**config.mk**
```make
export PLATFORM = ihp-sg13g2
export DESIGN_NAME = map_mem_arbiter
export DESIGN_NICKNAME = d
export VERILOG_FILES = /design/src/rtl/map_mem_arbiter.sv
export SDC_FILE = /design/constraint.sdc
export NUM_CORES = 1
export LEC_CHECK = 0
export ABC_CLOCK_PERIOD_IN_PS = 2300
export BUFFER_PORTS_ARGS = -buffer_cell sg13g2_buf_2
export CORE_MARGIN = 20
export CORE_UTILIZATION = 50
export CTS_CLUSTER_DIAMETER = 120
export DETAILED_ROUTE_END_ITERATION = 16
export GPL_TIMING_DRIVEN = 1
export PLACE_DENSITY = 0.88
export SYNTH_ARGS = -nofsm -noshare
export SYNTH_HDL_FRONTEND = slang
export SYNTH_SLANG_ARGS = --single-unit
```
**constraint.sdc**
```tcl
create_clock -name CLOCK_50 -period 2.3 [get_ports CLOCK_50]
set_input_delay 0.345 -clock CLOCK_50 [delete_from_list [all_inputs] [get_ports CLOCK_50]]
set_output_delay 0.345 -clock CLOCK_50 [all_outputs]
set_load 0.05 [all_outputs]
```
**src/rtl/map_mem_arbiter.sv**
```systemverilog
// Single-port arbiter for the world-map cell RAM: VGA reads take priority,
// robot reads/writes get through via a starvation counter.
module map_mem_arbiter #(
  parameter int ADDR_W     = 9,
  parameter int DATA_W     = 3,
  parameter int STARVE_MAX = 15
) (
  input  logic              CLOCK_50,
  input  logic              reset,
  input  logic              vga_req,
  input  logic [ADDR_W-1:0] vga_addr,
  output logic [DATA_W-1:0] vga_rdata,
  output logic              vga_valid,
  output logic              vga_overrun,
  input  logic              bot_req,
  input  logic              bot_we,
  input  logic [ADDR_W-1:0] bot_addr,
  input  logic [DATA_W-1:0] bot_wdata,
  output logic              bot_ack,
  output logic [DATA_W-1:0] bot_rdata,
  output logic              bot_rvalid,
  output logic [ADDR_W-1:0] mem_addr,
  output logic              mem_we,
  output logic [DATA_W-1:0] mem_wdata,
  input  logic [DATA_W-1:0] mem_rdata
);

  localparam int CNT_W = $clog2(STARVE_MAX + 1);
  localparam logic [CNT_W-1:0] CNT_MAX = CNT_W'(STARVE_MAX);

  typedef enum logic [1:0] {
    OWN_NONE = 2'd0,
    OWN_VGA  = 2'd1,
    OWN_BOT  = 2'd2
  } owner_t;

  logic              pend_vga;
  logic [ADDR_W-1:0] pend_addr;
  logic [CNT_W-1:0]  starve_cnt;
  owner_t            owner_p1;
  logic [ADDR_W-1:0] last_addr;
  logic [DATA_W-1:0] vga_hold;
  logic [DATA_W-1:0] bot_hold;
  logic              overrun;
  logic              starved;
  logic              issue_vga;
  logic              issue_bot;

  // Issue slot: reset gates the combinational grants so every output is 0 while held.
  always_comb begin
    starved   = bot_req && (starve_cnt == CNT_MAX);
    issue_bot = !reset && bot_req && (starved || !pend_vga);
    issue_vga = !reset && pend_vga && !starved;
  end

  assign bot_ack     = issue_bot;
  assign mem_we      = issue_bot && bot_we;
  assign mem_wdata   = (issue_bot && bot_we) ? bot_wdata : '0;
  assign mem_addr    = issue_vga ? pend_addr : (issue_bot ? bot_addr : last_addr);
  assign vga_overrun = overrun;

  // Response stage: owner tag from last cycle steers the RAM read data.
  assign vga_valid  = (owner_p1 == OWN_VGA);
  assign bot_rvalid = (owner_p1 == OWN_BOT);
  assign vga_rdata  = vga_valid  ? mem_rdata : vga_hold;
  assign bot_rdata  = bot_rvalid ? mem_rdata : bot_hold;

  always_ff @(posedge CLOCK_50 or posedge reset) begin
    if (reset) begin
      pend_vga   <= 1'b0;
      starve_cnt <= '0;
      owner_p1   <= OWN_NONE;
      last_addr  <= '0;
      vga_hold   <= '0;
      bot_hold   <= '0;
      overrun    <= 1'b0;
    end else begin
      if (vga_req) begin
        pend_vga <= 1'b1;
        if (pend_vga && !issue_vga) overrun <= 1'b1;
      end else if (issue_vga) begin
        pend_vga <= 1'b0;
      end

      if (issue_vga || issue_bot) last_addr <= mem_addr;

      if (issue_vga)                owner_p1 <= OWN_VGA;
      else if (issue_bot && !bot_we) owner_p1 <= OWN_BOT;
      else                          owner_p1 <= OWN_NONE;

      if (bot_req && !issue_bot)
        starve_cnt <= (starve_cnt == CNT_MAX) ? starve_cnt : starve_cnt + 1'b1;
      else
        starve_cnt <= '0;

      if (vga_valid)  vga_hold <= mem_rdata;
      if (bot_rvalid) bot_hold <= mem_rdata;
    end
  end

  // Pending address is pure data; pend_vga qualifies it.
  always_ff @(posedge CLOCK_50) begin
    if (vga_req) pend_addr <= vga_addr;
  end

endmodule

```
* After elaboration in Yosys (flattened, before gate mapping)
Cells that the tools add are included.
** Storage, ports and cells
- Flip-flop bits (word level) :: 32
- Output and inout bits :: 23
- Word-level logic and storage cells :: 43
** Cells by class
- Add/subtract/negate cells :: 1
- Eq/ne operators :: 4
- Muxes and demuxes :: 11
- Reductions and logical operators :: 19
** Operator list (count)
- two-way mux 9 bit :: 2
- logical AND 1 bit :: 9
- two-way mux 3 bit :: 3
- two-way mux 4 bit :: 2
- zero test 1 bit :: 6
- adder 4 x 1 -> 4 bit (second input constant) :: 1
- == test 4 bit (second input constant) :: 1
- two-way mux 2 bit :: 2
- == test 2 x 1 -> 1 bit (second input constant) :: 1
- == test 2 bit (second input constant) :: 1
- logical OR 1 bit :: 2
- two-way mux 1 bit :: 2
- inequality test 2 bit (second input constant) :: 1
- AND reduction 2 bit :: 1
- nonzero test 2 bit :: 1

* Depth between registers and ports, before layout
Gate-level depths: netlist of run 1.
- Word-level depth :: 7
- Depth in mapped cells :: 5
- Depth with buffers taken out :: 3

* Worst setup path after synthesis of run 1
Ideal clock, no wire load.
- Path type :: input to output
- Start :: input port reset
- End :: output port mem_addr[0]
- Arrival time :: 1496 ps
- Required time :: 1955 ps
- Slack :: 459 ps
- Stages on the path :: 4
- Cell sequence :: buf_4 inv_1 a21oi_1 a221oi_1
** On the way
- Longest elaborated chain between the ends :: 5
- Elaborated cells between the ends (all ways) :: 7
- Those cells by class :: mux (2); reduce/logical (5)
** Ends and longest elaborated chain
- start, declared :: RTL line 9 : input logic reset,
- zero test 1 bit (no line) *
- logical AND 1 bit (2 in series) :: RTL line 52 : issue_bot = !reset && bot_req && (starved || !pend_vga);
- two-way mux 9 bit :: RTL line 59 : assign mem_addr = issue_vga ? pend_addr : (issue_bot ? bot_addr : last_addr);
- two-way mux 9 bit * :: RTL line 59
- end, declared :: RTL line 22 : output logic [ADDR_W-1:0] mem_addr,
Mark *: on every way between the ends. The rest lies on a longest branch, timed or not.

* Worst setup path after layout of run 1
- Start :: register starve_cnt[0]
- End :: output port mem_wdata[0]
** On the way
- Longest elaborated chain between the ends :: 6
** Ends and longest elaborated chain
- start, declared :: RTL line 39 : logic [CNT_W-1:0] starve_cnt;
- start signal, assigned :: RTL line 92 : starve_cnt <= (starve_cnt == CNT_MAX) ? starve_cnt : starve_cnt + 1'b1;
- == test 4 bit :: RTL line 51 : starved = bot_req && (starve_cnt == CNT_MAX);
- logical AND 1 bit :: RTL line 51
- logical OR 1 bit :: RTL line 52
- logical AND 1 bit :: RTL line 52
- logical AND 1 bit :: RTL line 58 : assign mem_wdata = (issue_bot && bot_we) ? bot_wdata : '0;
- two-way mux 3 bit :: RTL line 58
- end, declared :: RTL line 24 : output logic [DATA_W-1:0] mem_wdata,
Every way passes these cells.

==> reports/metrics.yaml, run 1 <==
floorplan:
  nWellTaps: 0
  rows: 18
  pin_count: 52
  fp.coreArea_mm2: 0.00503
  start_util: 0.551
  die_y_um: 114
  dieWidth_um: 114
  die_area_mm2: 0.0131
final_layout:
  final_common_cell: "buf_2"
  fillers: 238
  antenna_cells: 0
  drive_gt1_frac: 0.272
  final_core_util: 0.681
  final_nets: 259
  mostFrequentLayoutCells: "buf_2, dfrbpq_1, inv_1"
  syn2layout_area_growth_pct: 23.5
critical_path:
  start_kind: "flip-flop"
  slowest_stage: "dfrbpq_1"
  crit_arrival_ns: 1.47
  crit_buf_inv: 3
  cp_data_required_time_ns: 1.96
  reg2reg_from: "starve_cnt[0]"
  path_class: "reg -> out"
  crit_family: "buffers and inverters"
  rr_worst_depth: 5
  critPathMostFrequentCell: "buf_1"
  crit_path_end_kind: "output pin"
  r2r-end: "last_addr[8]"
  crit_path_max_fanout: 8
  crit_chain: "nand4_1 -> a21oi_2 -> buf_1 -> buf_1 -> and3_1 -> buf_2"
  reg2reg_setup_slack_ns: 1.10
  cpPeakStageDelay_ns: 0.25
  crit_cells: 6
  startpoint: "starve_cnt[0]"
status:
  status: "finished clean"
timing:
  setup_violations: 0
  maxSlewViolCount: 0
  finalHoldViolCount: 0
  setup_ws_ns: 0.486
  fmax_mhz: 551
  period_share: 0.789
  skew_ns: 0.00471
  drv_fanout: 0
  rsz0062_at_grt: "false"
  relSlewSlack: 0.921
  post-route-min-period_ns: 1.81
  fin_setup_tns_ns: 0
  worst_pin_slew_ns: 0.199
placement:
  hpwl_um: 4180
  post-place-ws_ns: 0.692
  port_buffers: 51
  gp_congestion: 0.558
clock_network:
  hold_buffers: 0
  cts-root-buf: "buf_4"
  cts-htree-levels: 3
  cts_tree: "done"
  clock_latency_ns: 0.21
  cts-buffers-inserted: 9
  cts_resized: 0
  cts_setup_buffers: 0
  clockBufferDepth: 2
  cts_sinks: 32
  cts.clk_slew.worst_paths_ns: 0.04
synth:
  ys_warn_count: 1
  netlist.area_leader.share: 0.565
  synth_area_mm2: 0.00277
  ys_ff_latch: 32
  syn_avg_cell_area_um2: 18.1
  yosys.area.top_type: "dfrbpq_1"
  ys_types: 23
  synthCells: 153
  seq_area_frac_synth: 0.565
  synth_area_leaders: "dfrbpq_1, a221oi_1, inv_1"
drt:
  vias: 1348
  routed_wl_um: 5270
  first_pass_iters: 4
  post-route-drc-count: 0
  postRouteAntennaNets: 0
  drt_iter0_drc: 92
  routed_via_density: 5.91
  routedWlPerCell_um: 23.1
grt:
  grt_start_max_net_pins: 9
  grt_pass1_wl_um: 8240
  grt_usage: 0.0608
  grt_overflow: 0
  antenna_found_initial: 0
  first_global_vias: 1288
pwr:
  power.internal_mw: 1.03
  p_seq_frac: 0.630
  leakagePower_nw: 123
  p_sw_frac: 0.218
  vdd_drop_max_mv: 1.98
  p_per_area_mw_per_mm2: 386
  comb_power_share: 0.172
  switchingPower_mw: 0.288
  power.share.clock: 0.198
worst_hold_path:
  min_to: "owner_p1[1]"
  hp-class: "in -> reg"
  hold_start: "bot_we"
  hold_depth: 2
flow_run:
  cap_violations: 0
-- cell type report --
type,instances,area (µm²),area share
clock buffers,9,131,0.0382
repair buffers,66,572,0.167
flip-flops and latches,32,1570,0.458
multi-input cells,86,947,0.277
inverters,26,142,0.0413
tie cells,9,65.3,0.0191
-- power groups by stage --
stage	clock, mW	sequential (mW)	combinational, mW
2_1_floorplan	0	0.834	0.160
3_3_place_gp	0	0.837	0.224
3_5_place_dp	0	0.838	0.228
4_1_cts	0.270	0.832	0.229
5_1_grt	0.291	0.835	0.245
6_report	0.262	0.832	0.227
-- layer usage --
| metal | up-vias | routed length [µm] | global-route usage |
|---|---|---|---|
| Metal1 | 700 | - | - |
| Metal2 | 594 | 2810 | 0.171 |
| Metal3 | 54 | 2200 | 0.0829 |
| Metal4 | 0 | 266 | 0 |
| Metal5 | - | 0 | 0 |
-- how the worst max path moves through the flow --
stage,endpoint,slack [ns]
after global placement,mem_addr[5],0.74
after floorplan,mem_addr[0],0.46
after detailed placement,mem_wdata[0],0.69
after global routing,mem_wdata[0],0.34
final,mem_wdata[0],0.49
after CTS,mem_wdata[0],0.48
-- cells in the mapped netlist --
library cell / instances
and3_1: 6
nor2_1: 2
mux2_1: 6
nand2b_1: 4
a21oi_2: 2
buf_2: 2
nand4_1: 1
nor2b_1: 1
nand2_1: 12
buf_4: 2
or2_1: 2
buf_1: 2
a221oi_1: 18
nor3_1: 1
inv_1: 26
nand3_1: 1
dfrbpq_1: 32
buf_8: 2
tiehi: 1
a21oi_1: 14
o21ai_1: 14
and2_1: 1
and4_1: 1
-- cells by family after synthesis --
logic type	synth area share
flip-flops	0.565
buffers and inverters	0.0903
AND/OR/NAND/NOR	0.106
other	0.00262
AO/OA/AOI/OAI	0.196
multiplexers	0.0393
-- sequential cells by signal, indices dropped and copies added, names as in the netlist --
| signal | cells |
|---|---|
| last_addr | 9 |
| vga_overrun | 1 |
| pend_vga | 1 |
| vga_hold | 3 |
| bot_hold | 3 |
| owner_p1 | 2 |
| pend_addr | 9 |
| starve_cnt | 4 |
-- metrics by stage --
stage	std cells	cell area (µm²)	hold slack, ns	total power [mW]
finish	228	3420	0.264	1.32
global route	228	3420	0.256	1.37
CTS	228	3420	0.253	1.33
detailed placement	219	3290	0.278	1.07
global placement	219	3290	0.275	1.06
floorplan	161	2830	0.275	0.993
No activity file was read; power rests on OpenSTA's default activity.
==> run 2, diff against run 1 <==
--- a/config.mk
+++ b/config.mk
@@ -5,7 +5,7 @@
 export SDC_FILE = /design/constraint.sdc
 export NUM_CORES = 1
 export LEC_CHECK = 0
-export ABC_CLOCK_PERIOD_IN_PS = 2300
+export ABC_CLOCK_PERIOD_IN_PS = 1700
 export BUFFER_PORTS_ARGS = -buffer_cell sg13g2_buf_2
 export CORE_MARGIN = 20
 export CORE_UTILIZATION = 50
==> constraint.sdc (replaced) <==
create_clock -name CLOCK_50 -period 1.7 [get_ports CLOCK_50]
set_input_delay 0.255 -clock CLOCK_50 [delete_from_list [all_inputs] [get_ports CLOCK_50]]
set_output_delay 0.255 -clock CLOCK_50 [all_outputs]
set_load 0.05 [all_outputs]
==> reports/metrics.yaml, run 2 (synthesis results as in run 1) <==
critical_path:
  cp_data_required_time_ns: 1.44  # was 1.96 ns
  slowest_stage: "dfrbpq_1"  # unchanged
  cpPeakStageDelay_ns: 0.24  # was 0.25 ns
  crit_arrival_ns: 1.33  # was 1.47 ns
  crit_chain: "nand4_1 -> a21oi_2 -> buf_1 -> a221oi_1 -> buf_2"  # was nand4_1 -> a21oi_2 -> buf_1 -> buf_1 -> and3_1 -> buf_2
  crit_path_max_fanout: 8  # unchanged
  path_class: "reg -> out"  # unchanged
  start_kind: "flip-flop"  # unchanged
  crit_path_end_kind: "output pin"  # unchanged
drt:
  routedWlPerCell_um: 22.1  # was 23.1 µm
  drt_iter0_drc: 55  # was 92
  routed_via_density: 5.47  # was 5.91
  vias: 1258  # was 1348
  first_pass_iters: 4  # unchanged
  postRouteAntennaNets: 0  # unchanged
  post-route-drc-count: 0  # unchanged
  routed_wl_um: 5090  # was 5270 µm
timing:
  relSlewSlack: 0.927  # was 0.921
  drv_fanout: 0  # unchanged
  fin_setup_tns_ns: 0  # unchanged
  setup_violations: 0  # unchanged
  setup_ws_ns: 0.112  # was 0.486 ns
  post-route-min-period_ns: 1.59
  fmax_mhz: 630
  worst_pin_slew_ns: 0.182  # was 0.199 ns
  period_share: 0.934
  rsz0062_at_grt: "false"  # unchanged
  skew_ns: 0.00330  # was 0.00471 ns
  maxSlewViolCount: 0  # unchanged
  finalHoldViolCount: 0  # unchanged
final_layout:
  final_nets: 261  # was 259
  antenna_cells: 0  # unchanged
  fin_area_mm2: 0.00344  # was 0.00342 mm²
  mostFrequentLayoutCells: "buf_2, dfrbpq_1, inv_1"  # unchanged
  final_core_util: 0.684  # was 0.681
  syn2layout_area_growth_pct: 24.1  # was 23.5%
  largestRegisters: "last_addr: 9 flops, pend_addr: 9 flops, starve_cnt: 4 flops"  # unchanged
  final_common_cell: "buf_2"  # unchanged
  drive_gt1_frac: 0.274  # was 0.272
grt:
  grt_usage: 0.0587  # was 0.0608
  grt_overflow: 0  # unchanged
  first_global_vias: 1287  # was 1288
  grt_start_max_net_pins: 9  # unchanged
  grt_pass1_wl_um: 8160  # was 8240 µm
  antenna_found_initial: 0  # unchanged
pwr:
  vdd_drop_max_mv: 6.00  # was 1.98 mV
  leakagePower_nw: 119  # was 123 nW
  p_per_area_mw_per_mm2: 519  # was 386 mW/mm²
clock_network:
  cts-root-buf: "buf_4"  # unchanged
  hold_buffers: 0  # unchanged
  cts_tree: "done"  # unchanged
  cts.clk_slew.worst_paths_ns: 0.04  # about the same
  cts-htree-levels: 3  # unchanged
  cts_sinks: 32  # unchanged
  cts_setup_buffers: 0  # unchanged
  cts-buffers-inserted: 9  # unchanged
  clockBufferDepth: 2  # unchanged
  cts_resized: 0  # unchanged
  clock_latency_ns: 0.21  # about the same
placement:
  post-place-ws_ns: 0.322  # was 0.692 ns
  hpwl_um: 4240  # was 4180 µm
  place_area_mm2: 0.00331  # was 0.00329 mm²
  gp_congestion: 0.560  # was 0.558
  port_buffers: 51  # unchanged
flow_run:
  cap_violations: 0  # unchanged
floorplan:
  nWellTaps: 0  # unchanged
  rows: 18  # unchanged
  start_util: 0.551  # unchanged
  pin_count: 52  # unchanged
  dieWidth_um: 114  # unchanged
  die_area_mm2: 0.0131  # unchanged
  die_y_um: 114  # unchanged
  fp.coreArea_mm2: 0.00503  # unchanged
worst_hold_path:
  hp-class: "in -> reg"  # unchanged
status:
  status: "finished clean"  # unchanged
## run 2: cell types whose count changed in the layout (fill, tap and decap cells not counted)
cell   change
buf_1      +1
buf_2      +1
## run 2: cell type report
class	count	area [µm²]
multi-input cells	86	947
repair buffers	68	588
fillers	252	1590
inverters	26	142
tie cells	9	65.3
clock buffers	9	131
flip-flops and latches	32	1570
## run 2: final timing paths
check                         startpoint           end  slack, ns  depth (start not counted)
max                        starve_cnt[0]   mem_addr[1]       0.11                          5
min                               bot_we   owner_p1[1]       0.18                          2
max reg2reg                starve_cnt[0]  last_addr[2]       0.61                          4
min reg2reg                  vga_overrun   vga_overrun       0.28                          2
max in group asynchronous          reset   owner_p1[1]       0.89                          5
min in group asynchronous          reset  last_addr[2]       0.61                          4
## run 2: per-stage QoR
step	cells	hold WS (ns)	power (mW)
final	230	0.178	1.78
after CTS	230	0.173	1.80
after floorplan	161	0.275	1.34
after detailed placement	221	0.273	1.45
after global routing	230	0.182	1.85
after global placement	221	0.274	1.44
## run 2: critical path, delay by kind of cell, from the launching register on
family,cells,cell delay [ns]
DFF,1,0.24
and+or+nand+nor,1,0.20
AOI/OAI and AO/OA,2,0.33
buffers and inverters,2,0.34
## run 2: power by group
part	switching, mW	internal, mW
clock network	0.159	0.193
registers	0.0196	1.11
logic	0.207	0.100
## run 2: routing by layer
metal   GRT usage  vias up  routed length [µm]
Metal1          -      707                   -
Metal2      0.159      543                3020
Metal3     0.0851        8                2070
Metal4          0        0                  10
Metal5          0        -                   0
==> run 3, diff against run 2 <==
--- a/config.mk
+++ b/config.mk
@@ -5,6 +5,7 @@
 export SDC_FILE = /design/constraint.sdc
 export NUM_CORES = 1
 export LEC_CHECK = 0
+export ABC_AREA = 1
 export ABC_CLOCK_PERIOD_IN_PS = 1700
 export BUFFER_PORTS_ARGS = -buffer_cell sg13g2_buf_2
 export CORE_MARGIN = 20
@@ -12,7 +13,7 @@
 export CTS_CLUSTER_DIAMETER = 120
 export DETAILED_ROUTE_END_ITERATION = 16
 export GPL_TIMING_DRIVEN = 1
-export PLACE_DENSITY = 0.88
+export PLACE_DENSITY = 0.89
 export SYNTH_ARGS = -nofsm -noshare
 export SYNTH_HDL_FRONTEND = slang
 export SYNTH_SLANG_ARGS = --single-unit
==> reports/metrics.yaml, run 3 <==
worst_hold_path:
  hp-class: "in -> reg"  # unchanged
  hold_depth: 2  # unchanged
critical_path:
  critPathMostFrequentCell: "nand3_1"
  crit_path_end_kind: "output pin"  # unchanged
  crit_arrival_ns: 1.36  # was 1.33 ns
  reg2reg_setup_slack_ns: 0.60  # was 0.61 ns
  crit_chain: "nand2_2 -> nor2b_2 -> nand3_1 -> buf_1 -> nand2_2 -> buf_2 -> nand3_1 -> nand3_1 -> buf_4"  # was nand4_1 -> a21oi_2 -> buf_1 -> a221oi_1 -> buf_2
  slowest_stage: "dfrbpq_1"  # unchanged
  crit_path_max_fanout: 8  # unchanged
  crit_cells: 9  # was 5
  rr_worst_depth: 8  # was 4
  path_class: "reg -> out"  # unchanged
  crit_family: "simple AND/OR/NAND/NOR gates"  # was buffers and inverters
  start_kind: "flip-flop"  # unchanged
  crit_buf_inv: 3  # was 2
  cp_data_required_time_ns: 1.44  # about the same
  cpPeakStageDelay_ns: 0.22  # was 0.24 ns
drt:
  routed_wl_um: 5050  # was 5090 µm
  wl_metal2_um: 2930  # was 3020 µm
  post-route-drc-count: 0  # unchanged
  drt_iter0_drc: 46  # was 55
  wl_metal4_um: 117  # was 10 µm
  vias: 1209  # was 1258
  routed_via_density: 5.50  # was 5.47
  dr_wl_metal3_um: 2000  # was 2070 µm
  routedWlPerCell_um: 23.0  # was 22.1 µm
  postRouteAntennaNets: 0  # unchanged
  first_pass_iters: 4  # unchanged
synth:
  ys_warn_count: 1  # unchanged
  syn_avg_cell_area_um2: 18.2  # was 18.1 µm²
  ys_types: 19  # was 23
  synth.most_common_cell: "nand3_1"  # was dfrbpq_1
  yosys.area.top_type: "dfrbpq_1"  # unchanged
  ys_top_cells_by_count: "nand3_1, dfrbpq_1, nand2_1"  # was dfrbpq_1, inv_1, a221oi_1
  synthCells: 145  # was 153
  synth_area_leaders: "dfrbpq_1, nand3_1, mux2_1"  # was dfrbpq_1, a221oi_1, inv_1
  seq_area_frac_synth: 0.594  # was 0.565
  ys_ff_latch: 32  # unchanged
  ys.flop_type: "dfrbpq_1"  # unchanged
  netlist.area_leader.share: 0.594  # was 0.565
  synth_area_mm2: 0.00264  # was 0.00277 mm²
placement:
  post-place-ws_ns: 0.307  # was 0.322 ns
  port_buffers: 51  # unchanged
  gp_congestion: 0.498  # was 0.560
  hpwl_um: 4150  # was 4240 µm
  dp.cells: 209  # was 221
grt:
  antenna_found_initial: 0  # unchanged
  grt_usage: 0.0584  # was 0.0587
  grt_overflow: 0  # unchanged
  grt_start_max_net_pins: 9  # unchanged
  grt_pass1_wl_um: 7630  # was 8160 µm
  first_global_vias: 1199  # was 1287
timing:
  worst_pin_slew_ns: 0.243  # was 0.182 ns
  setup_ws_ns: 0.0869  # was 0.112 ns
  finalHoldViolCount: 0  # unchanged
  skew_ns: 0.00452  # was 0.00330 ns
  setup_violations: 0  # unchanged
  relSlewSlack: 0.903  # was 0.927
  fmax_mhz: 620  # was 630 MHz
  drv_fanout: 0  # unchanged
  period_share: 0.949  # was 0.934
  post-route-min-period_ns: 1.61  # was 1.59 ns
  maxSlewViolCount: 0  # unchanged
clock_network:
  cts-root-buf: "buf_4"  # unchanged
  cts-htree-levels: 3  # unchanged
  clock_latency_ns: 0.22  # was 0.21 ns
  cts.clk_slew.worst_paths_ns: 0.03  # was 0.04 ns
  cts-buffers-inserted: 9  # unchanged
  clockBufferDepth: 2  # unchanged
  cts_sinks: 32  # unchanged
  cts_tree: "done"  # unchanged
pwr:
  p_per_area_mw_per_mm2: 539  # was 519 mW/mm²
  leakagePower_nw: 119  # about the same
  finalPower_mw: 1.81  # was 1.78 mW
  vdd_drop_max_mv: 3.89  # was 6.00 mV
final_layout:
  antenna_cells: 0  # unchanged
  final_cells: 220  # was 230
  drive_gt1_frac: 0.300  # was 0.274
  mostFrequentLayoutCells: "buf_2, nand3_1, dfrbpq_1"  # was buf_2, dfrbpq_1, inv_1
  final_core_util: 0.683  # was 0.684
  final_common_cell: "buf_2"  # unchanged
  final_nets: 251  # was 261
  largestRegisters: "last_addr: 9 flops, pend_addr: 9 flops, starve_cnt: 4 flops"  # unchanged
  syn2layout_area_growth_pct: 26.9  # was 24.1%
floorplan:
  pin_count: 52  # unchanged
  die_y_um: 113  # was 114 µm
  die_area_mm2: 0.0127  # was 0.0131 mm²
  start_util: 0.539  # was 0.551
  nWellTaps: 0  # unchanged
  dieWidth_um: 113  # was 114 µm
  rows: 18  # unchanged
  fp.coreArea_mm2: 0.00490  # was 0.00503 mm²
status:
  status: "finished clean"  # unchanged
flow_run:
  cap_violations: 0  # unchanged
-- run 3: cell count changes after synthesis, moves of 5 or more --
cell	change
nand2_1	+5
o21ai_1	-10
a221oi_1	-18
and3_1	-6
inv_1	-17
nand4_1	+8
nand3_1	+33
a21oi_1	-10
-- run 3: logic make-up after synthesis --
logic type | after synthesis | share of synthesized area
simple gates | 76 | 0.257
other cells | 1 | 0.00275
compound gates | 9 | 0.0323
xor+xnor | 3 | 0.0165
mux | 9 | 0.0619
flops | 32 | 0.594
buf+inv | 15 | 0.0351
-- run 3: path summary, 6_finish.rpt --
kind | startpoint | to
worst max-delay path | starve_cnt[0] | mem_addr[6]
worst min-delay path | bot_we | owner_p1[1]
worst max register to register | starve_cnt[0] | last_addr[6]
worst min register to register | vga_overrun | vga_overrun
max in group asynchronous | reset | vga_hold[0]
min in group asynchronous | reset | starve_cnt[1]
-- run 3: layer usage --
layer | global-route usage | part of all wire
Metal3 | 0.0880 | 0.40
Metal5 | 0 | 0
Metal2 | 0.154 | 0.58
Metal4 | 0 | 0.023
-- run 3: worst reg2reg max path, stage delays in order, from the launching register on --
cell,delay [ns]
dfrbpq_1,0.22
nand2_2,0.08
nor2b_2,0.09
nand3_1,0.12
buf_1,0.12
nand2_2,0.05
buf_2,0.13
nand3_1,0.12
nand3_1,0.06
-- run 3: cell type report --
type	count	area, µm²
Sequential cell	32	1570
Fill cell	231	1550
Multi-Input combinational cell	97	971
Timing Repair Buffer	64	564
Clock buffer	9	131
Tie cell	9	65.3
Inverter	9	49.0
-- run 3: power by group --
part	total [mW]	internal, mW	switching [mW]
sequential	1.14	1.11	0.0233
clock	0.353	0.193	0.160
combinational	0.315	0.108	0.207
total	1.81	1.42	0.390
-- run 3: metrics by stage --
stage	area, µm²	hold WS, ns	TNS (ns)
after global routing	3350	0.142	-0.212
after floorplan	2700	0.282	0
after CTS	3330	0.152	0
after global placement	3200	0.275	0
final	3350	0.163	0
after detailed placement	3200	0.274	0
-- run 3: timing repair --
item	CTS	global route
hold buffers	0	0
setup buffers	0	2
endpoints found under the setup margin	0	8
gates resized for setup	0	2
